### src/rtl/btb_update_queue_pkg.sv
// Shared types for the BTB update queue: PC width, branch kind flags and the queued entry.
// Holds the fetch-unit queue depth and issue width used as parameter defaults.
package btb_update_queue_pkg;

    localparam int PC_PATH_WIDTH          = 32;
    localparam int INT_ISSUE_WIDTH        = 2;
    localparam int BTB_UPDATE_QUEUE_DEPTH = 8;

    typedef logic [PC_PATH_WIDTH-1:0] pc_path_t;

    typedef struct packed {
        logic is_cond_br;
        logic is_ras_push_br;
        logic is_ras_pop_br;
    } br_kind_t;

    typedef struct packed {
        pc_path_t addr;
        pc_path_t next;
        br_kind_t kind;
    } btb_update_entry_t;

endpackage

### src/rtl/btb_update_queue_if.sv
// Branch-result lanes in, BTB update handshake and occupancy status out.
// master = pipeline/BTB side, slave = the queue.
interface btb_update_queue_if #(
    parameter int IN_WIDTH = btb_update_queue_pkg::INT_ISSUE_WIDTH,
    parameter int DEPTH    = btb_update_queue_pkg::BTB_UPDATE_QUEUE_DEPTH
);
    import btb_update_queue_pkg::*;

    logic [IN_WIDTH-1:0]           br_valid;
    logic [IN_WIDTH-1:0]           br_taken;
    pc_path_t [IN_WIDTH-1:0]       br_addr;
    pc_path_t [IN_WIDTH-1:0]       br_next;
    br_kind_t [IN_WIDTH-1:0]       br_kind;
    logic                          flush;

    logic                          upd_valid;
    logic                          upd_ready;
    pc_path_t                      upd_addr;
    pc_path_t                      upd_next;
    br_kind_t                      upd_kind;

    logic [$clog2(DEPTH):0]        count;
    logic                          full;
    logic                          empty;
    logic [15:0]                   drop_count;

    modport master (
        output br_valid, br_taken, br_addr, br_next, br_kind, flush, upd_ready,
        input  upd_valid, upd_addr, upd_next, upd_kind, count, full, empty, drop_count
    );

    modport slave (
        input  br_valid, br_taken, br_addr, br_next, br_kind, flush, upd_ready,
        output upd_valid, upd_addr, upd_next, upd_kind, count, full, empty, drop_count
    );

endinterface

### src/rtl/btb_update_queue_pointer.sv
// Head/tail/occupancy tracking for the BTB update queue: multi-push, single-pop, flush.
// free_o already credits a same-cycle pop so a full queue can still accept one push.
module btb_update_queue_pointer #(
    parameter int DEPTH = 8
) (
    input  logic                     clk,
    input  logic                     rst,
    input  logic [$clog2(DEPTH):0]   push_cnt_i,
    input  logic                     pop_i,
    input  logic                     flush_i,
    output logic [$clog2(DEPTH)-1:0] head_o,
    output logic [$clog2(DEPTH)-1:0] tail_o,
    output logic [$clog2(DEPTH):0]   count_o,
    output logic [$clog2(DEPTH):0]   free_o,
    output logic                     full_o,
    output logic                     empty_o
);
    localparam int PW = $clog2(DEPTH);
    localparam int CW = PW + 1;

    logic [PW-1:0] head_q, head_d;
    logic [PW-1:0] tail_q, tail_d;
    logic [CW-1:0] count_q, count_d;

    always_comb begin
        head_d  = head_q;
        tail_d  = tail_q;
        count_d = count_q;
        if (flush_i) begin
            head_d  = '0;
            tail_d  = '0;
            count_d = '0;
        end else begin
            // DEPTH is a power of two, so pointer overflow is the modulo wrap
            head_d  = head_q + PW'(pop_i);
            tail_d  = tail_q + push_cnt_i[PW-1:0];
            count_d = count_q + push_cnt_i - CW'(pop_i);
        end
    end

    always_ff @(posedge clk) begin
        if (!rst) begin
            head_q  <= '0;
            tail_q  <= '0;
            count_q <= '0;
        end else begin
            head_q  <= head_d;
            tail_q  <= tail_d;
            count_q <= count_d;
        end
    end

    assign head_o  = head_q;
    assign tail_o  = tail_q;
    assign count_o = count_q;
    assign free_o  = CW'(DEPTH) - count_q + CW'(pop_i);
    assign full_o  = (count_q == CW'(DEPTH));
    assign empty_o = (count_q == '0);

endmodule

### src/rtl/btb_update_queue.sv
// Queues taken branch results for the BTB write port; drops overflow without stalling.
// Define RSD_BTB_UPDATE_MERGE_EN to coalesce same-address updates into an existing entry.
module btb_update_queue
    import btb_update_queue_pkg::*;
#(
    parameter int DEPTH    = BTB_UPDATE_QUEUE_DEPTH,
    parameter int IN_WIDTH = INT_ISSUE_WIDTH
) (
    input  logic              clk,
    input  logic              rst,
    btb_update_queue_if.slave bus
);
    localparam int PW = $clog2(DEPTH);
    localparam int CW = PW + 1;
    localparam int LW = $clog2(IN_WIDTH + 1);

    btb_update_entry_t entries_q [DEPTH];

    logic [PW-1:0]       head;
    logic [PW-1:0]       tail;
    logic [CW-1:0]       count;
    logic [CW-1:0]       free;
    logic                full;
    logic                empty;
    logic                pop;

    logic [CW-1:0]       n_acc;
    logic [LW-1:0]       n_drop;
    logic [IN_WIDTH-1:0] lane_we;
    logic [PW-1:0]       lane_slot  [IN_WIDTH];
    btb_update_entry_t   lane_entry [IN_WIDTH];

    logic [16:0]         drop_sum;
    logic [15:0]         drop_d;
    logic [15:0]         drop_q;

`ifdef RSD_BTB_UPDATE_MERGE_EN
    logic [IN_WIDTH-1:0] lane_new;
    logic [PW-1:0]       tail_m1;
    logic                tail_live;

    // The newest entry is only a merge target if it is not the head leaving this cycle
    assign tail_m1   = tail - PW'(1);
    assign tail_live = (count != '0) && !((count == CW'(1)) && pop);
`endif

    assign pop = !empty && bus.upd_ready;

    btb_update_queue_pointer #(.DEPTH(DEPTH)) u_pointer (
        .clk        (clk),
        .rst        (rst),
        .push_cnt_i (n_acc),
        .pop_i      (pop),
        .flush_i    (bus.flush),
        .head_o     (head),
        .tail_o     (tail),
        .count_o    (count),
        .free_o     (free),
        .full_o     (full),
        .empty_o    (empty)
    );

    always_comb begin
        n_acc  = '0;
        n_drop = '0;
`ifdef RSD_BTB_UPDATE_MERGE_EN
        lane_new = '0;
`endif
        for (int i = 0; i < IN_WIDTH; i++) begin
            lane_entry[i] = '{addr: bus.br_addr[i], next: bus.br_next[i], kind: bus.br_kind[i]};
            lane_we[i]    = 1'b0;
            lane_slot[i]  = tail + PW'(n_acc);
            if (bus.br_valid[i] && bus.br_taken[i]) begin
`ifdef RSD_BTB_UPDATE_MERGE_EN
                if (tail_live && (bus.br_addr[i] == entries_q[tail_m1].addr)) begin
                    lane_we[i]   = 1'b1;
                    lane_slot[i] = tail_m1;
                end
                for (int j = 0; j < i; j++) begin
                    if (lane_new[j] && (bus.br_addr[j] == bus.br_addr[i])) begin
                        lane_we[i]   = 1'b1;
                        lane_slot[i] = lane_slot[j];
                    end
                end
`endif
                if (!lane_we[i]) begin
                    if (n_acc < free) begin
                        lane_we[i] = 1'b1;
                        n_acc      = n_acc + CW'(1);
`ifdef RSD_BTB_UPDATE_MERGE_EN
                        lane_new[i] = 1'b1;
`endif
                    end else begin
                        n_drop = n_drop + LW'(1);
                    end
                end
            end
        end
    end

    // Ascending lane order lets a later merging lane overwrite an earlier one's slot
    always_ff @(posedge clk) begin
        if (rst && !bus.flush) begin
            for (int i = 0; i < IN_WIDTH; i++) begin
                if (lane_we[i]) begin
                    entries_q[lane_slot[i]] <= lane_entry[i];
                end
            end
        end
    end

    always_comb begin
        drop_sum = {1'b0, drop_q} + 17'(n_drop);
        drop_d   = drop_sum[16] ? 16'hFFFF : drop_sum[15:0];
    end

    always_ff @(posedge clk) begin
        if (!rst) begin
            drop_q <= '0;
        end else if (!bus.flush) begin
            drop_q <= drop_d;
        end
    end

    assign bus.upd_valid  = !empty;
    assign bus.upd_addr   = entries_q[head].addr;
    assign bus.upd_next   = entries_q[head].next;
    assign bus.upd_kind   = entries_q[head].kind;
    assign bus.count      = count;
    assign bus.full       = full;
    assign bus.empty      = empty;
    assign bus.drop_count = drop_q;

endmodule

### src/flat_wrapper.sv
// flat-port wrapper written by rule: the top's interface ports become plain ports
module btb_update_queue_flat import btb_update_queue_pkg::*;
#(
    parameter int DEPTH    = BTB_UPDATE_QUEUE_DEPTH,
    parameter int IN_WIDTH = INT_ISSUE_WIDTH
)
  (clk, rst, bus_br_valid, bus_br_taken, bus_br_addr, bus_br_next, bus_br_kind, bus_flush, bus_upd_ready, bus_upd_valid, bus_upd_addr, bus_upd_next, bus_upd_kind, bus_count, bus_full, bus_empty, bus_drop_count);
  btb_update_queue_if #(.IN_WIDTH(IN_WIDTH), .DEPTH(DEPTH)) bus_i ();
  input  logic clk;
  input  logic rst;
  input wire logic [$bits(bus_i.br_valid)-1:0] bus_br_valid;
  input wire logic [$bits(bus_i.br_taken)-1:0] bus_br_taken;
  input wire logic [$bits(bus_i.br_addr)-1:0] bus_br_addr;
  input wire logic [$bits(bus_i.br_next)-1:0] bus_br_next;
  input wire logic [$bits(bus_i.br_kind)-1:0] bus_br_kind;
  input wire logic [$bits(bus_i.flush)-1:0] bus_flush;
  input wire logic [$bits(bus_i.upd_ready)-1:0] bus_upd_ready;
  output wire logic [$bits(bus_i.upd_valid)-1:0] bus_upd_valid;
  output wire logic [$bits(bus_i.upd_addr)-1:0] bus_upd_addr;
  output wire logic [$bits(bus_i.upd_next)-1:0] bus_upd_next;
  output wire logic [$bits(bus_i.upd_kind)-1:0] bus_upd_kind;
  output wire logic [$bits(bus_i.count)-1:0] bus_count;
  output wire logic [$bits(bus_i.full)-1:0] bus_full;
  output wire logic [$bits(bus_i.empty)-1:0] bus_empty;
  output wire logic [$bits(bus_i.drop_count)-1:0] bus_drop_count;
  assign bus_i.br_valid = bus_br_valid;
  assign bus_i.br_taken = bus_br_taken;
  assign bus_i.br_addr = bus_br_addr;
  assign bus_i.br_next = bus_br_next;
  assign bus_i.br_kind = bus_br_kind;
  assign bus_i.flush = bus_flush;
  assign bus_i.upd_ready = bus_upd_ready;
  assign bus_upd_valid = bus_i.upd_valid;
  assign bus_upd_addr = bus_i.upd_addr;
  assign bus_upd_next = bus_i.upd_next;
  assign bus_upd_kind = bus_i.upd_kind;
  assign bus_count = bus_i.count;
  assign bus_full = bus_i.full;
  assign bus_empty = bus_i.empty;
  assign bus_drop_count = bus_i.drop_count;
  btb_update_queue #(.DEPTH(DEPTH), .IN_WIDTH(IN_WIDTH)) u_core (.clk(clk), .rst(rst), .bus(bus_i));
endmodule
### config.mk
export PLATFORM = ihp-sg13g2
export DESIGN_NAME = btb_update_queue_flat
export DESIGN_NICKNAME = d
export VERILOG_FILES = /design/src/rtl/btb_update_queue_pkg.sv /design/src/rtl/btb_update_queue_if.sv /design/src/rtl/btb_update_queue_pointer.sv /design/src/rtl/btb_update_queue.sv /design/src/flat_wrapper.sv
export SDC_FILE = /design/constraint.sdc
export NUM_CORES = 1
export LEC_CHECK = 0
export BUFFER_PORTS_ARGS = -buffer_cell sg13g2_buf_4
export CORE_ASPECT_RATIO = 1.5
export CORE_MARGIN = 20
export CORE_UTILIZATION = 40
export CTS_CLUSTER_SIZE = 8
export DETAILED_ROUTE_END_ITERATION = 7
export PLACE_DENSITY_LB_ADDON = 0.12
export SYNTH_ARGS = -nofsm -noshare
export SYNTH_HDL_FRONTEND = slang
export SYNTH_SLANG_ARGS = --single-unit
### constraint.sdc
create_clock -name clk -period 2.3 [get_ports clk]
set_input_delay 0.46 -clock clk [delete_from_list [all_inputs] [get_ports clk]]
set_output_delay 0.46 -clock clk [all_outputs]
set_load 0.02 [all_outputs]
### ihp-sg13g2_excerpts/config.mk
# From ihp-sg13g2/config.mk (excerpt)
# A value set with ?= is a default, which the design's own settings replace.
export DONT_USE_CELLS += \
sg13g2_lgcp_1 \
sg13g2_sighold \
sg13g2_slgcp_1 \
sg13g2_dfrbp_2
export MIN_ROUTING_LAYER    ?= Metal2
export MAX_ROUTING_LAYER    ?= Metal5
### ihp-sg13g2_excerpts/tech.lef
# From ihp-sg13g2/lef/sg13g2_tech.lef (excerpt)
LAYER Metal2
  TYPE ROUTING ;
  DIRECTION VERTICAL ;
  PITCH 0.48 ;
  WIDTH 0.20 ;
END Metal2
LAYER Metal3
  TYPE ROUTING ;
  DIRECTION HORIZONTAL ;
  PITCH 0.42 ;
  WIDTH 0.20 ;
END Metal3
LAYER Metal4
  TYPE ROUTING ;
  DIRECTION VERTICAL ;
  PITCH 0.48 ;
  WIDTH 0.20 ;
END Metal4
LAYER Metal5
  TYPE ROUTING ;
  DIRECTION HORIZONTAL ;
  PITCH 0.42 ;
  WIDTH 0.20 ;
END Metal5
# From ihp-sg13g2/lef/sg13g2_stdcell.lef (excerpt)
SITE CoreSite
  CLASS CORE ;
  SIZE 0.48 BY 3.78 ;
END CoreSite
### ihp-sg13g2_excerpts/setRC.tcl
# From ihp-sg13g2/setRC.tcl (excerpt)
# kohm/um and pF/um, for estimates until the routed wires are extracted.
set_layer_rc -layer Metal2 -resistance 2.53519E-03 -capacitance 1.69121E-04
set_layer_rc -layer Metal3 -resistance 1.54329E-03 -capacitance 1.82832E-04
set_layer_rc -layer Metal4 -resistance 6.31424E-04 -capacitance 1.66454E-04
set_layer_rc -layer Metal5 -resistance 6.84051E-04 -capacitance 8.57431E-05
set_wire_rc -signal -resistance 2.07259E-03 -capacitance 1.73072E-04
set_wire_rc -clock -resistance 2.48603E-03 -capacitance 1.44812E-04
### ihp-sg13g2_excerpts/cells.lib
/* Parts of the Liberty data used for synthesis and timing (excerpt, values as in the source). It
   holds, for a selection of cell families, the type with the most instances after synthesis (run
   1). It also covers part of the worst setup path after layout (run 1). Delay tables are given for
   some arcs of that path, cut to the rows and columns near its slews and loads. Where several
   tables fit an arc's edges, the slowest sets its delay; tables that set no delay on this path are
   left out. Further tables are examples, with their first few index points only. Everything else is
   left out. */
/* ihp-sg13g2/lib/sg13g2_stdcell_typ_1p20V_25C.lib */
library (sg13g2_stdcell_typ_1p20V_25C) {
  delay_model : table_lookup;
  capacitive_load_unit (1,pf);
  leakage_power_unit : "1pW";
  time_unit : "1ns";
  voltage_unit : "1V";
  nom_temperature : 25;
  nom_voltage : 1.2;
  operating_conditions (sg13g2_stdcell_typ_1p20V_25C) {
    process : 1;
    temperature : 25;
    voltage : 1.2;
  }
  lu_table_template (TIMING_DELAY_7x7ds1) {
    variable_1 : input_net_transition;
    variable_2 : total_output_net_capacitance;
  }
  power_lut_template (passive_POWER_7x1ds1) {
    variable_1 : input_transition_time;
  }
  cell (sg13g2_a21o_1) {
    area : 12.7008;
    pin (X) {
      direction : "output";
      function : "((A1*A2)+B1)";
      max_capacitance : 0.3;
      timing () {
        related_pin : "B1";
        timing_sense : positive_unate;
        timing_type : combinational;
        when : "(A1 * !A2)";
        cell_rise (TIMING_DELAY_7x7ds1) {
          index_1 ("0.0966, 0.174");
          index_2 ("0.001, 0.0234");
          values ( \
            "0.0869486, 0.154797", \
            "0.1082, 0.178382" \
          );
        }
      }
    }
    pin (A1) {
      direction : "input";
      capacitance : 0.00271758;
    }
    pin (A2) {
      direction : "input";
      capacitance : 0.00280734;
    }
    pin (B1) {
      direction : "input";
      capacitance : 0.00263163;
    }
  }
  cell (sg13g2_a22oi_1) {
    area : 10.8486;
    cell_leakage_power : 138.865;
    pin (Y) {
      direction : "output";
      function : "!((A1*A2)+(B1*B2))";
      max_capacitance : 0.3;
    }
    pin (A1) {
      direction : "input";
      capacitance : 0.00310361;
    }
    pin (A2) {
      direction : "input";
      capacitance : 0.00309569;
    }
    pin (B1) {
      direction : "input";
      capacitance : 0.00303787;
    }
    pin (B2) {
      direction : "input";
      capacitance : 0.00301539;
    }
  }
  cell (sg13g2_buf_1) {
    area : 7.2576;
    pin (X) {
      direction : "output";
      function : "A";
      max_capacitance : 0.3;
      timing () {
        related_pin : "A";
        timing_sense : positive_unate;
        timing_type : combinational;
        cell_rise (TIMING_DELAY_7x7ds1) {
          index_1 ("0.0186, 0.0966, 0.174, 0.3294, 0.6408, 1.263");
          index_2 ("0.001, 0.0234, 0.039, 0.0648");
          values ( \
            "0.0497009, 0.115315, 0.158891, 0.230819", \
            "0.0829743, 0.149228, 0.192875, 0.26469", \
            "0.103788, 0.170779, 0.214343, 0.286279", \
            "0.132908, 0.202704, 0.246186, 0.317797", \
            "0.172056, 0.249008, 0.292117, 0.363637", \
            "0.224761, 0.315172, 0.358203, 0.429152" \
          );
        }
        cell_fall (TIMING_DELAY_7x7ds1) {
          index_1 ("0.0186, 0.0966");
          index_2 ("0.0234, 0.039, 0.0648");
          values ( \
            "0.107891, 0.142774, 0.200168", \
            "0.142136, 0.177085, 0.234525" \
          );
        }
      }
    }
    pin (A) {
      direction : "input";
      capacitance : 0.00226339;
    }
  }
  cell (sg13g2_dfrbpq_1) {
    area : 48.9888;
    cell_leakage_power : 510.516;
    pin (Q) {
      direction : "output";
      function : "IQ";
      max_capacitance : 0.3;
      timing () {
        related_pin : "CLK";
        timing_sense : non_unate;
        timing_type : rising_edge;
        cell_fall (TIMING_DELAY_7x7ds1) {
          index_1 ("0.0186, 0.0966");
          index_2 ("0.001, 0.0234");
          values ( \
            "0.154285, 0.209118", \
            "0.191894, 0.246853" \
          );
        }
      }
    }
    pin (CLK) {
      direction : "input";
      capacitance : 0.00276968;
      internal_power () {
        rise_power (passive_POWER_7x1ds1) {
          index_1 ("0.0186, 0.0966, 0.174");
          values ( \
            "0.0110468, 0.0106605, 0.0106869" \
          );
        }
      }
    }
    pin (D) {
      direction : "input";
      capacitance : 0.00141962;
    }
    pin (RESET_B) {
      direction : "input";
      capacitance : 0.00508666;
    }
    ff (IQ,IQN) {
      clear : "RESET_B'";
      clocked_on : "CLK";
      next_state : "D";
    }
  }
  cell (sg13g2_inv_1) {
    area : 5.4432;
    cell_leakage_power : 63.0032;
    pin (Y) {
      direction : "output";
      function : "!(A)";
      max_capacitance : 0.3;
    }
    pin (A) {
      direction : "input";
      capacitance : 0.00286745;
    }
  }
  cell (sg13g2_nand3_1) {
    area : 9.072;
    cell_leakage_power : 87.1848;
    pin (Y) {
      direction : "output";
      function : "!(A*B*C)";
      max_capacitance : 0.3;
      timing () {
        related_pin : "B";
        timing_sense : negative_unate;
        timing_type : combinational;
        cell_fall (TIMING_DELAY_7x7ds1) {
          index_1 ("0.0966, 0.174, 0.3294, 0.6408");
          index_2 ("0.001, 0.0234, 0.039");
          values ( \
            "0.0793009, 0.223065, 0.316535", \
            "0.0964369, 0.254611, 0.349713", \
            "0.119542, 0.308527, 0.411013", \
            "0.151558, 0.395689, 0.514605" \
          );
        }
      }
    }
    pin (A) {
      direction : "input";
      capacitance : 0.00287977;
    }
    pin (B) {
      direction : "input";
      capacitance : 0.00300949;
    }
    pin (C) {
      direction : "input";
      capacitance : 0.00297917;
    }
  }
  cell (sg13g2_nor2b_1) {
    area : 9.072;
    pin (Y) {
      direction : "output";
      function : "!(A+!B_N)";
      max_capacitance : 0.3;
      timing () {
        related_pin : "A";
        timing_sense : negative_unate;
        timing_type : combinational;
        cell_rise (TIMING_DELAY_7x7ds1) {
          index_1 ("0.0186, 0.0966, 0.174, 0.3294");
          index_2 ("0.0648, 0.108");
          values ( \
            "0.406608, 0.655046", \
            "0.442558, 0.691437", \
            "0.477004, 0.725775", \
            "0.549591, 0.798989" \
          );
        }
      }
    }
    pin (A) {
      direction : "input";
      capacitance : 0.00292348;
    }
    pin (B_N) {
      direction : "input";
      capacitance : 0.00226593;
    }
  }
  cell (sg13g2_o21ai_1) {
    area : 9.072;
    cell_leakage_power : 126.64;
    pin (Y) {
      direction : "output";
      function : "!((A1+A2)*B1)";
      max_capacitance : 0.3;
      timing () {
        related_pin : "B1";
        timing_sense : negative_unate;
        timing_type : combinational;
        when : "(!A1 * A2)";
        cell_rise (TIMING_DELAY_7x7ds1) {
          index_1 ("0.0186, 0.0966");
          index_2 ("0.001, 0.0234, 0.039");
          values ( \
            "0.0262113, 0.103863, 0.156151", \
            "0.049992, 0.147256, 0.200681" \
          );
        }
      }
    }
    pin (A1) {
      direction : "input";
      capacitance : 0.00337155;
    }
    pin (A2) {
      direction : "input";
      capacitance : 0.0033406;
    }
    pin (B1) {
      direction : "input";
      capacitance : 0.00320963;
    }
  }
}
# == Word level (Yosys, flattened, before mapping) ==
# Memory sizes are Yosys's and may differ from the RTL's. A register that Yosys moved wholly into a read port is not among the register bits.
# Cells that the tools add are included.
# classes
n_addsub,10
n_lt_le_gt_ge,2
n_mux,20
n_mul,0
bitwise_logic,1
n_div,0
shift,0
n_eq_ne,1
n_reduce_logical,8
# op_table
operator,count
$add 16x2->17,1
$mux 16,1
$mux 1,12
$mux 4,3
$add 3x3->3,2
$mux 2,3
$add 4x1->4,1
$add 4x1->4 const B,1
$add 4x4->4,1
$eq 4x4->1 const B,1
$logic_and 1x1->1,4
$logic_not 4->1,1
$lt 1x4->1 const A,1
$lt 4x4->1,1
$sub 4x1->4,1
$sub 4x4->4 const A,1
$add 3x1->3,1
$mux 3,1
$add 2x1->2 const B,1
$logic_not 1->1,2
$reduce_or 2->1,1
$not 1->1,1
# word_totals
memories,1
ff_bits,26
latchBits,0
romBits,0
ram_bits,536
output_inout_bits,90
word_cells,47
# mem_list
memory,words,width,read_ports,rd_ports_with_merged_regs,wr,line,text
u_core.entries_q,8,67,1,1,2,btb_update_queue.sv:17,btb_update_entry_t entries_q [DEPTH];

# == Depth between registers and ports, before layout ==
# Gate-level depths: netlist (run 1).
# logic_depth
word_depth,13
ltp_mapped,14
ltp_nobuf,6

# == Cells and area by module ==
# Synthesis (run 1) repeated with hierarchy kept, for this count alone.
# hier_totals
hier_cells,3331
area_unflattened_um2,58245.1
# by_module_without_submodules
module,seq_area_each_um2,area_each_um2,cells_per_inst,n_inst
btb_update_queue,27041.8,57054.8,3256,1
btb_update_queue_pointer,489.9,1190.2,75,1

# == Worst setup path after synthesis (run 1) ==
# Ideal clock, no wire load.
# synth_timing
path_kind,in2reg
from,input port bus_upd_ready
to,memory u_core.entries_q[7][47] (netlist bit)
slack_ns,0.524
cell_stages,13
t_required_ns,2.181
n_path_buf,7
arrival_ns,1.657
cell_sequence,buf_16 xnor2_1 and3_2 buf_8 nor4_2 buf_4 and2_1 buf_8 a21oi_2 buf_4 buf_8 buf_8 a21o_1
# synth_rtl
item,line,text
from (decl),flat_wrapper.sv:17,input wire logic [$bits(bus_i.upd_ready)-1:0] bus_upd_ready;
to (decl),btb_update_queue.sv:17,

# == The excerpt's cells in the synthesized netlist (run 1) ==
# synth_cell_usage
cell_type,count,area_um2
dfrbpq_1,562,27531.7
o21ai_1,543,4926.1
nand3_1,462,4191.3
inv_1,333,1812.6
a22oi_1,274,2972.5
buf_1,242,1756.3
a21o_1,213,2705.3
nor2b_1,6,54.4
other types (31),722,12570.2
all cells,3357,58520.4

# == Slew, load and delay along the final worst setup path (run 1) ==
# Extracted parasitics: loads include the wires, and delays are computed at the effective capacitance, not at the whole load.
# layout_path_start
path_kind,reg2reg
launch_clk_at_ns,0.3428
# layout_arcs
cell_type,pins,edge_in_out,input_wire_delay_ns,input_transition_ns,output_load_pF,cell_delay_ns
dfrbpq_1,CLK->Q,rise->fall,0.0000,0.0263,0.0224,0.2101
buf_1,A->X,fall->fall,0.0002,0.0761,0.0376,0.1646
nor2b_1,A->Y,fall->rise,0.0006,0.1218,0.1006,0.6577
buf_1,A->X,rise->rise,0.0043,0.8266,0.0086,0.2153
buf_1,A->X,rise->rise,0.0000,0.0642,0.0470,0.2005
buf_1,A->X,rise->rise,0.0005,0.1962,0.0450,0.2349
nand3_1,B->Y,rise->fall,0.0011,0.1888,0.0065,0.1384
o21ai_1,B1->Y,fall->rise,0.0001,0.0939,0.0068,0.0741
a21o_1,B1->X,rise->rise,0.0001,0.1131,0.0022,0.0950
# layout_path_end
arrival_ns,2.3406
t_required_ns,2.5301
slack_ns,0.1896

==> load_flow_metrics.sql, run 1 <==
INSERT INTO impl_metrics (metric_group, metric, value, unit) VALUES
('status', 'outcome', 'finished, violations left', ''),
('status', 'failed_checks', 'max-fanout violations', ''),
('routing', 'drtAntennaViolNets', '0', ''),
('placement', 'gp_congestion', '0.515', ''),
('routing', 'remaining_drc_errors', '0', ''),
('routing', 'post_detailed_route_wirelength_per_cell', '36.4', 'um'),
('power', 'power_density', '384', 'nW/um^2'),
('setup_path', 'critical_path_sink_type', 'register', ''),
('sta', 'final_hold_viol_count', '0', ''),
('layout', 'stdcell_count', '4310', ''),
('hold_path', 'path_type_of_the_worst_min_delay_path', 'reg -> reg', ''),
('layout', 'most-common-layout-cells', 'tiehi (562), dfrbpq_1 (559), o21ai_1 (543), nand3_1 (462), buf_1 (356)', ''),
('sta', 'number_of_max_fanout_violations_in_the_final_report', '1', ''),
('synth', 'synth_xor_xnor_area_share', '0.570', '%'),
('synth', 'synth-seq-area-share', '47.0', '%'),
('die', 'dieHeight', '508', 'um'),
('grt', 'grt_first_pass_wirelength', '228000', 'um'),
('clocking', 'tritoncts', 'built', ''),
('synth', 'synth_flop_cell', 'dfrbpq_1', ''),
('setup_path', 'criticalPathCategory', 'reg -> reg', ''),
('clocking', 'worst_setup_hold_path_clk_slew', '0.03', 'ns'),
('die', 'initial_core_util', '40.3', '%'),
('grt', 'antenna_violations_before_repair', '0', ''),
('sta', 'final.period_utilization', '91.8', '%'),
('setup_path', 'crit_path_max_fanout', '8', ''),
('grt', 'overall_global_routing_resource_usage', '11.3', '%'),
('clocking', 'cts_post_setup_buffers_inserted', '0', ''),
('routing', 'postRouteWirelength', '157000', 'um'),
('synth', 'postSynthCellCount', '3357', ''),
('setup_path', 'timing.critical_path.mode_cell', 'buf_1', ''),
('synth', 'yosysWarnings', '1', ''),
('sta', 'fmaxAchievable', '474', 'MHz'),
('setup_path', 'critical-path-slowest-cell', 'nor2b_1', ''),
('routing', 'drt-vias-per-instance', '6.38', ''),
('die', 'placement_rows', '123', ''),
('setup_path', 'critical_path_arrival', '2.34', 'ns'),
('placement', 'post-place-cells', '4212', ''),
('layout', 'finalCoreUtilization', '48.3', '%'),
('layout', 'antenna-diode-count', '0', ''),
('synth', 'synth.lib_cells_used.distinct', '39', ''),
('layout', 'layout-drive-gt1-share', '12.3', '%'),
('grt', 'grt.overflow.total', '0', ''),
('grt', 'grt.busiest_layer', 'Metal2', ''),
('placement', 'placement.io_buffers', '231', ''),
('routing', 'metal4_length', '4970', 'um'),
('hold_path', 'worst_hold_startpoint', 'u_core.entries_q[5][62]$_DFFE_PP_', ''),
('synth', 'netlist_area_before_placement', '58500', 'um^2'),
('sta', 'setup-violations-final', '0', ''),
('routing', 'metal3_length', '70300', 'um'),
('setup_path', 'critPathTopFamily', 'buffers and inverters', ''),
('layout', 'fin_nets', '4444', ''),
('sta', 'final_max_slew_viol_count', '0', ''),
('power', 'total_power', '26900', 'uW'),
('sta', 'final.setup_skew', '0.00874', 'ns'),
('layout', 'area_delta_synth_final', '19.8', '%'),
('setup_path', 'crit_path_start_kind', 'register', ''),
('sta', 'tightest_slew', '0.827', 'ns'),
('layout', 'final_common_cell', 'tiehi', ''),
('sta', 'fin_worst_hold_slack', '0.295', 'ns'),
('die', 'floorplan.tapcells', '0', ''),
('synth', 'muxShareOfSynthArea', '10.8', '%'),
('synth', 'synth_simple_gate_area_share', '9.73', '%'),
('setup_path', 'critical_path_required', '2.53', 'ns'),
('clocking', 'h-tree-depth', '4', ''),
('placement', 'detailed_place_hpwl', '121000', 'um'),
('clocking', 'worstSkewPairLatency', '0.35', 'ns'),
('clocking', 'clock_tree.buffer_depth', '3', ''),
('setup_path', 'timing.critical_path.from', 'u_core.u_pointer.tail_o[0]$_SDFF_PP0_', ''),
('grt', 'metal4_usage', '0.0768', '%'),
('routing', 'drt-initial-drc-count', '1546', ''),
('synth', 'synth-compound-area-share', '19.8', '%');
## worst min-delay path, delay by kind of cell (launching register included)
| kind | cells | cell delay (ns) |
|---|---|---|
| buffers and inverters | 1 | 0.03 |
| flip-flops | 1 | 0.17 |
| AO/OA/AOI/OAI | 1 | 0.05 |
## synthesized netlist by cell type (8+ instances only)
library cell | count | area share (%)
and2_1 | 18 | 0.28
buf_1 | 242 | 3.0
nand3_1 | 462 | 7.2
nor2_1 | 21 | 0.26
buf_4 | 49 | 1.2
a21oi_1 | 86 | 1.3
dfrbpq_1 | 562 | 47
mux4_1 | 134 | 8.7
inv_1 | 333 | 3.1
buf_16 | 8 | 0.62
o21ai_1 | 543 | 8.4
xnor2_1 | 18 | 0.45
mux2_1 | 67 | 2.1
nand4_1 | 8 | 0.15
a21o_1 | 213 | 4.6
buf_2 | 124 | 1.9
a22oi_1 | 274 | 5.1
and4_1 | 8 | 0.20
buf_8 | 55 | 2.2
nand2_1 | 71 | 0.88
## per-stage QoR
stage,worst slack (ns),area [um^2]
floorplan,0.524,62600
global placement,0.0647,65700
detailed placement,0.0428,65700
CTS,0.0207,70100
global route,0.0484,70100
finish,0.190,70100
## layout make-up
| cell class | instances | area (um^2) |
|---|---|---|
| clock buffer | 98 | 4450 |
| fill | 8478 | 75000 |
| inverter | 334 | 1820 |
| multi-input combinational | 1982 | 23900 |
| sequential | 562 | 27500 |
| tie | 562 | 4080 |
| timing repair buffer | 772 | 8310 |
## flip-flops by register name, summed over array words and instances, names as in the netlist
name,count
u_core.bus.drop_count,16
u_core.u_pointer.tail_o,3
u_core.entries_q,536
u_core.u_pointer.head_o,3
u_core.u_pointer.count_o,4
## worst paths after layout
kind,slack [ns],cells after the start,to
worst max register to register,0.19,8,u_core.entries_q[6][66]$_DFFE_PP_
worst min register to register,0.29,2,u_core.entries_q[5][62]$_DFFE_PP_
worst min-delay path,0.29,2,u_core.entries_q[5][62]$_DFFE_PP_
worst max-delay path,0.19,8,u_core.entries_q[6][66]$_DFFE_PP_
## report_power, final
group / total (uW) / switching, uW / internal [uW]
registers: 14600 / 360 / 14200
clock network: 9390 / 3200 / 6180
logic: 2950 / 1500 / 1450
## what timing repair did
item                                    4_1_cts  5_1_grt
endpoints found under the setup margin        1       10
gates resized for setup                       1        2
hold buffers                                  0        0
## cells by family (layout without fill, tap and decap cells)
family / count (synthesis) / count (layout)
other cells: 1 / 562
compound gates: 1128 / 1128
simple gates: 630 / 630
mux: 201 / 201
xor+xnor: 23 / 23
flops: 562 / 562
buf+inv: 812 / 1204
## per-layer routing
metal	up-vias	share of wire [%]
Metal4	7	3.2
Metal1	13861	-
Metal2	12865	52
Metal5	-	0.020
Metal3	753	45
Power figures use the tool's default switching activity.
==> run 2: changes to the inputs <==
--- a/config.mk
+++ b/config.mk
@@ -6,9 +6,8 @@
 export NUM_CORES = 1
 export LEC_CHECK = 0
 export BUFFER_PORTS_ARGS = -buffer_cell sg13g2_buf_4
-export CORE_ASPECT_RATIO = 1.5
 export CORE_MARGIN = 20
-export CORE_UTILIZATION = 40
+export CORE_UTILIZATION = 35
 export CTS_CLUSTER_SIZE = 8
 export DETAILED_ROUTE_END_ITERATION = 7
 export PLACE_DENSITY_LB_ADDON = 0.12
==> constraint.sdc (replaced) <==
create_clock -name clk -period 2.05 [get_ports clk]
set_input_delay 0.41 -clock clk [delete_from_list [all_inputs] [get_ports clk]]
set_output_delay 0.41 -clock clk [all_outputs]
set_load 0.02 [all_outputs]
==> run 2 against run 1 <==
The run still ends with max-fanout violations unresolved; setup slack worse by 0.033 ns; sequential cell count unchanged; core utilization down 4.7 points; combinational power up 15%; first-iteration DRC count down 21%; register-to-register slack about the same.
==> load_flow_metrics.sql, run 2 (synthesis results as in run 1) <==
INSERT INTO impl_metrics (metric_group, metric, value, unit) VALUES
('status', 'outcome', 'finished, violations left', ''),
('status', 'failed_checks', 'max-fanout violations', ''),
('routing', 'drt-vias-per-instance', '6.21', ''),
('grt', 'overall_global_routing_resource_usage', '9.90', '%'),
('clocking', 'clock_sinks', '562', ''),
('layout', 'antenna-diode-count', '0', ''),
('setup_path', 'critical_path_sink_type', 'output port', ''),
('clocking', 'numCtsBuffers', '88', ''),
('sta', 'layout_setup_ws', '0.156', 'ns'),
('sta', 'final_max_slew_viol_count', '0', ''),
('die', 'initial_core_util', '35.4', '%'),
('layout', 'most-common-layout-cells', 'dfrbpq_1 (562), tiehi (562), o21ai_1 (543), nand3_1 (462), inv_1 (333)', ''),
('power', 'seq_power_share', '54.0', '%'),
('sta', 'finalCriticalPeriod', '1.89', 'ns'),
('power', 'p_int', '24600', 'uW'),
('routing', 'post_detailed_route_wirelength_per_cell', '36.1', 'um'),
('power', 'comb_power_share', '11.1', '%'),
('sta', 'final.period_utilization', '92.4', '%'),
('placement', 'placement.io_buffers', '231', ''),
('power', 'power_leakage', '6.28', 'uW'),
('sta', 'final.setup_skew', '0.00875', 'ns'),
('clocking', 'worstSkewPairLatency', '0.35', 'ns'),
('grt', 'first_global_vias', '28528', ''),
('grt', 'grt_start_max_net_pins', '17', ''),
('sta', 'number_of_max_fanout_violations_in_the_final_report', '1', ''),
('power', 'power_switching', '5710', 'uW'),
('clocking', 'worst_setup_hold_path_clk_slew', '0.03', 'ns'),
('clocking', 'h-tree-depth', '4', ''),
('die', 'die_area', '202000', 'um^2'),
('routing', 'routed-via-count', '27006', ''),
('setup_path', 'crit_path_start_kind', 'register', ''),
('sta', 'fin_worst_hold_slack', '0.284', 'ns'),
('setup_path', 'critical_path_required', '1.64', 'ns'),
('grt', 'grt.overflow.total', '0', ''),
('grt', 'grt_first_pass_wirelength', '227000', 'um'),
('routing', 'drt-initial-drc-count', '1220', ''),
('die', 'placement_rows', '107', ''),
('sta', 'max-slew-margin-rel', '88.5', '%'),
('layout', 'finalCoreUtilization', '43.6', '%'),
('sta', 'rsz0062_at_grt', 'yes', ''),
('setup_path', 'crit_path_max_fanout', '8', ''),
('layout', 'layout-drive-gt1-share', '14.9', '%'),
('power', 'total_power', '30300', 'uW'),
('placement', 'gp_congestion', '0.501', ''),
('die', 'die_w', '449', 'um'),
('layout', 'fin_nets', '4485', ''),
('setup_path', 'critical_path_arrival', '1.48', 'ns'),
('power', 'power.switching_fraction', '18.9', '%'),
('layout', 'area_delta_synth_final', '23.1', '%'),
('clocking', 'tritoncts', 'built', ''),
('routing', 'remaining_drc_errors', '0', ''),
('hold_path', 'path_type_of_the_worst_min_delay_path', 'in -> reg', ''),
('layout', 'final.fill_count', '9912', ''),
('placement', 'dp_slack', '-0.172', 'ns'),
('sta', 'setup-violations-final', '0', ''),
('sta', 'final_hold_viol_count', '0', ''),
('grt', 'antenna_violations_before_repair', '1', ''),
('routing', 'router_iterations_before_antenna_repair', '5', ''),
('power', 'power.share.clock', '34.8', '%'),
('routing', 'drtAntennaViolNets', '0', ''),
('clocking', 'clock_tree.buffer_depth', '3', ''),
('die', 'dieHeight', '449', 'um'),
('placement', 'detailed_place_hpwl', '123000', 'um'),
('power', 'power_density', '421', 'nW/um^2'),
('job', 'max_cap_viol_count', '0', ''),
('sta', 'tightest_slew', '0.288', 'ns'),
('power', 'peakVddDrop', '10800', 'uV'),
('setup_path', 'timing.reg2reg.setup_slack', '0.18', 'ns'),
('layout', 'largest_reg_flops', '536', ''),
('routing', 'postRouteWirelength', '157000', 'um'),
('die', 'floorplan.tapcells', '0', ''),
('clocking', 'clk_root_buffer_cell', 'buf_16', ''),
('setup_path', 'criticalPathCategory', 'reg -> out', ''),
('sta', 'fmaxAchievable', '528', 'MHz'),
('die', 'design.portCount', '232', ''),
('die', 'core', '165000', 'um^2');
[run 2: changes by cell type in the layout (fill, tap and decap cells not counted), moves of 3 or more]
cell and delta:
buf_1 -75, buf_8 +75, buf_4 +32, buf_16 +4, dfrbpq_1 +3, dfrbpq_2 -3, buf_2 +5
[run 2: cell type report]
type | count | area [um^2] | share of cell area, %
repair buffers | 813 | 10200 | 14.2
multi-input cells | 1982 | 23900 | 33.2
tie cells | 562 | 4080 | 5.66
flip-flops and latches | 562 | 27500 | 38.2
clock buffers | 98 | 4450 | 6.17
inverters | 334 | 1820 | 2.53
[run 2: timing repair]
item                                    in CTS  in global routing
hold buffers                                 0                  0
setup buffers                                0                  2
pin swaps                                    0                  3
resized for setup                           15                 17
endpoints found under the setup margin      42                 85
[run 2: worst paths after layout]
kind,startpoint,endpoint,cells past startpoint
worst max register to register,u_core.u_pointer.count_o[2]$_SDFF_PP0_,u_core.entries_q[4][62]$_DFFE_PP_,10
worst max-delay path,u_core.u_pointer.head_o[2]$_SDFF_PP0_,bus_upd_next[20],5
worst min register to register,u_core.entries_q[1][27]$_DFFE_PP_,u_core.entries_q[1][27]$_DFFE_PP_,2
worst min-delay path,bus_br_addr[27],u_core.entries_q[2][62]$_DFFE_PP_,3
[run 2: worst max-delay path, cell delays in order (launching register included)]
cell      delay, ns
dfrbpq_1       0.21
buf_8          0.12
buf_4          0.18
mux4_1         0.32
mux2_1         0.19
buf_4          0.11
[run 2: power groups by stage]
stage               Combinational (uW)  Clock (uW)  Sequential, uW
finish                            3380       10500           16400
global route                      3720       11100           16500
CTS                               3410       10700           16400
detailed placement                3390           0           16500
global placement                  3380           0           16500
floorplan                         2150           0           16300
[run 2: layer usage]
layer	GRT usage, %	wire (um)	vias to the layer above
Metal3	17.5	76200	566
Metal2	22.2	76700	12514
Metal1	-	-	13912
Metal4	0.0926	3670	14
Metal5	0.127	543	-
[run 2: metrics by stage]
stage          area (um^2)   TNS (ns)  cells
2_1_floorplan        62600          0   3918
3_3_place_gp         67400      -1.99   4248
3_5_place_dp         67400      -6.14   4251
4_1_cts              71900  -0.000850   4349
5_1_grt              72000   -0.00148   4351
6_report             72000          0   4351
==> run 3: changes to the inputs <==
--- a/config.mk
+++ b/config.mk
@@ -5,12 +5,13 @@
 export SDC_FILE = /design/constraint.sdc
 export NUM_CORES = 1
 export LEC_CHECK = 0
-export BUFFER_PORTS_ARGS = -buffer_cell sg13g2_buf_4
+export BUFFER_PORTS_ARGS = -buffer_cell sg13g2_buf_2
 export CORE_MARGIN = 20
 export CORE_UTILIZATION = 35
 export CTS_CLUSTER_SIZE = 8
 export DETAILED_ROUTE_END_ITERATION = 7
 export PLACE_DENSITY_LB_ADDON = 0.12
+export SLEW_MARGIN = 20
 export SYNTH_ARGS = -nofsm -noshare
 export SYNTH_HDL_FRONTEND = slang
 export SYNTH_SLANG_ARGS = --single-unit
==> run 3 against run 2 <==
The flow still finishes with violations (max-fanout violations); fmax shrank 0.28%; total power fell by 0.60%; sequential power about the same.
==> load_flow_metrics.sql, run 3 (synthesis results as in run 1) <==
INSERT INTO impl_metrics (metric_group, metric, value, unit) VALUES
('sta', 'final_max_slew_viol_count', '0', ''),
('grt', 'antenna_violations_before_repair', '1', ''),
('sta', 'finalCriticalPeriod', '1.90', 'ns'),
('status', 'failed_checks', 'max-fanout violations', ''),
('layout', 'final_common_cell', 'tiehi', ''),
('die', 'core', '165000', 'um^2'),
('clocking', 'postCtsHoldBufs', '0', ''),
('clocking', 'h-tree-depth', '4', ''),
('routing', 'post_detailed_route_wirelength_per_cell', '36.4', 'um'),
('sta', 'final.setup_skew', '0.00509', 'ns'),
('sta', 'final.period_utilization', '92.6', '%'),
('status', 'outcome', 'finished, violations left', ''),
('clocking', 'worst_setup_hold_path_clk_slew', '0.02', 'ns'),
('setup_path', 'crit_path_max_fanout', '8', ''),
('layout', 'area_delta_synth_final', '20.8', '%'),
('setup_path', 'cp.buffers_inverters', '4', ''),
('routing', 'drt-initial-drc-count', '1330', ''),
('job', 'max_cap_viol_count', '0', ''),
('grt', 'first_global_vias', '28474', ''),
('sta', 'layout_setup_ws', '0.151', 'ns'),
('power', 'peakVddDrop', '10900', 'uV'),
('clocking', 'numCtsBuffers', '88', ''),
('die', 'placement_rows', '107', ''),
('power', 'power_switching', '5750', 'uW'),
('power', 'power_leakage', '6.32', 'uW'),
('sta', 'fin_worst_hold_slack', '0.295', 'ns'),
('routing', 'metal3_length', '78000', 'um'),
('power', 'seq_power_share', '54.4', '%'),
('die', 'design.portCount', '232', ''),
('grt', 'grt_start_max_net_pins', '17', ''),
('power', 'power.share.clock', '35.1', '%'),
('clocking', 'tritoncts', 'built', ''),
('grt', 'grt.overflow.total', '0', ''),
('die', 'initial_core_util', '35.4', '%'),
('die', 'floorplan.tapcells', '0', ''),
('routing', 'router_iterations_before_antenna_repair', '5', ''),
('sta', 'number_of_max_fanout_violations_in_the_final_report', '1', ''),
('setup_path', 'critical_path_required', '1.64', 'ns'),
('sta', 'rsz0062_at_grt', 'yes', ''),
('power', 'power.switching_fraction', '19.1', '%'),
('routing', 'metal4_length', '4330', 'um'),
('routing', 'postRouteWirelength', '159000', 'um'),
('placement', 'dp_slack', '-0.188', 'ns'),
('die', 'dieHeight', '449', 'um'),
('sta', 'fmaxAchievable', '527', 'MHz'),
('layout', 'largest_reg_flops', '536', ''),
('die', 'die_w', '449', 'um'),
('layout', 'most-common-layout-cells', 'tiehi (562), dfrbpq_1 (559), o21ai_1 (543), nand3_1 (462), buf_2 (374)', ''),
('clocking', 'clock_sinks', '562', ''),
('grt', 'overall_global_routing_resource_usage', '10.0', '%'),
('power', 'comb_power_share', '10.5', '%'),
('sta', 'tightest_slew', '0.479', 'ns'),
('routing', 'routed-via-count', '27038', ''),
('placement', 'placement.io_buffers', '231', ''),
('die', 'die_area', '202000', 'um^2'),
('hold_path', 'path_type_of_the_worst_min_delay_path', 'reg -> reg', ''),
('sta', 'final_hold_viol_count', '0', ''),
('routing', 'remaining_drc_errors', '0', ''),
('setup_path', 'crit_chain', 'buf_8, buf_2, buf_2, mux4_1, mux2_1, buf_2', ''),
('layout', 'final.fill_count', '10016', ''),
('grt', 'grt_first_pass_wirelength', '230000', 'um'),
('clocking', 'clk_root_buffer_cell', 'buf_16', ''),
('setup_path', 'criticalPathCategory', 'reg -> out', ''),
('layout', 'layout-drive-gt1-share', '14.9', '%'),
('routing', 'drtAntennaViolNets', '0', ''),
('setup_path', 'timing.critical_path.mode_cell', 'buf_2', ''),
('sta', 'setup-tns-final', '0', 'ns'),
('setup_path', 'crit_path_start_kind', 'register', ''),
('layout', 'antenna-diode-count', '0', ''),
('power', 'p_int', '24400', 'uW'),
('routing', 'drt-vias-per-instance', '6.20', ''),
('setup_path', 'critPathTopFamily', 'buffers and inverters', ''),
('sta', 'setup-violations-final', '0', ''),
('power', 'power_density', '426', 'nW/um^2'),
('setup_path', 'critical_path_sink_type', 'output port', ''),
('routing', 'drt-metal2-wl', '76500', 'um'),
('clocking', 'clock_tree.buffer_depth', '3', ''),
('setup_path', 'critical-path-slowest-cell', 'dfrbpq_2', ''),
('clocking', 'worstSkewPairLatency', '0.34', 'ns'),
('layout', 'fin_nets', '4498', ''),
('placement', 'gp_congestion', '0.506', ''),
('setup_path', 'critPathMaxStageDelay', '0.25', 'ns'),
('placement', 'detailed_place_hpwl', '125000', 'um'),
('sta', 'max-slew-margin-rel', '80.9', '%'),
('setup_path', 'critical_path_arrival', '1.49', 'ns');
## run 3: power groups by stage
stage	registers (uW)	logic [uW]	clock network [uW]
global placement	16500	3160	0
detailed placement	16500	3160	0
global route	16500	3480	11100
finish	16400	3150	10600
floorplan	16300	2150	0
CTS	16400	3190	10700
## run 3: final timing paths
kind	start	end	slack (ns)	cells past startpoint
worst max-delay path	u_core.u_pointer.head_o[0]$_SDFF_PP0_	bus_upd_next[12]	0.15	6
worst max register to register	u_core.u_pointer.count_o[2]$_SDFF_PP0_	u_core.entries_q[4][60]$_DFFE_PP_	0.17	11
worst min-delay path	u_core.entries_q[4][55]$_DFFE_PP_	u_core.entries_q[4][55]$_DFFE_PP_	0.29	2
worst min register to register	u_core.entries_q[4][55]$_DFFE_PP_	u_core.entries_q[4][55]$_DFFE_PP_	0.29	2
## run 3: metal layers
layer | vias to the layer above | share of wire (%) | track usage [%]
Metal1 | 13933 | - | -
Metal2 | 12522 | 48 | 22.1
Metal3 | 577 | 49 | 18.0
Metal4 | 6 | 2.7 | 0.284
Metal5 | - | 0.043 | 0
## run 3: repair_timing
item	in CTS	in global routing
setup buffers	0	6
gates resized for setup	14	17
setup endpoints to repair	62	67
pin swaps	0	8
## run 3: through the flow
stage                     util, %  power, uW  instances  cell area (um^2)
after floorplan                 -      18500       3918             62600
after global routing         42.8      31000       4364             70700
after CTS                    42.7      30200       4359             70600
final                        42.8      30100       4364             70700
after detailed placement     40.0      19700       4261             66100
after global placement       40.0      19600       4260             66100
## run 3: worst min-delay path: cells and delay by family, from the launching register on
family	cells	cell delay, ns
DFF	1	0.18
buffers and inverters	1	0.03
AOI/OAI and AO/OA	1	0.05
## run 3: final cells by class
type / instances / area (um^2) / share of cell area, %
Multi-Input combinational cell: 1982 / 23900 / 33.8
Sequential cell: 562 / 27500 / 38.9
Clock buffer: 98 / 4450 / 6.29
Inverter: 334 / 1820 / 2.57
Tie cell: 562 / 4080 / 5.77
Timing Repair Buffer: 826 / 8910 / 12.6
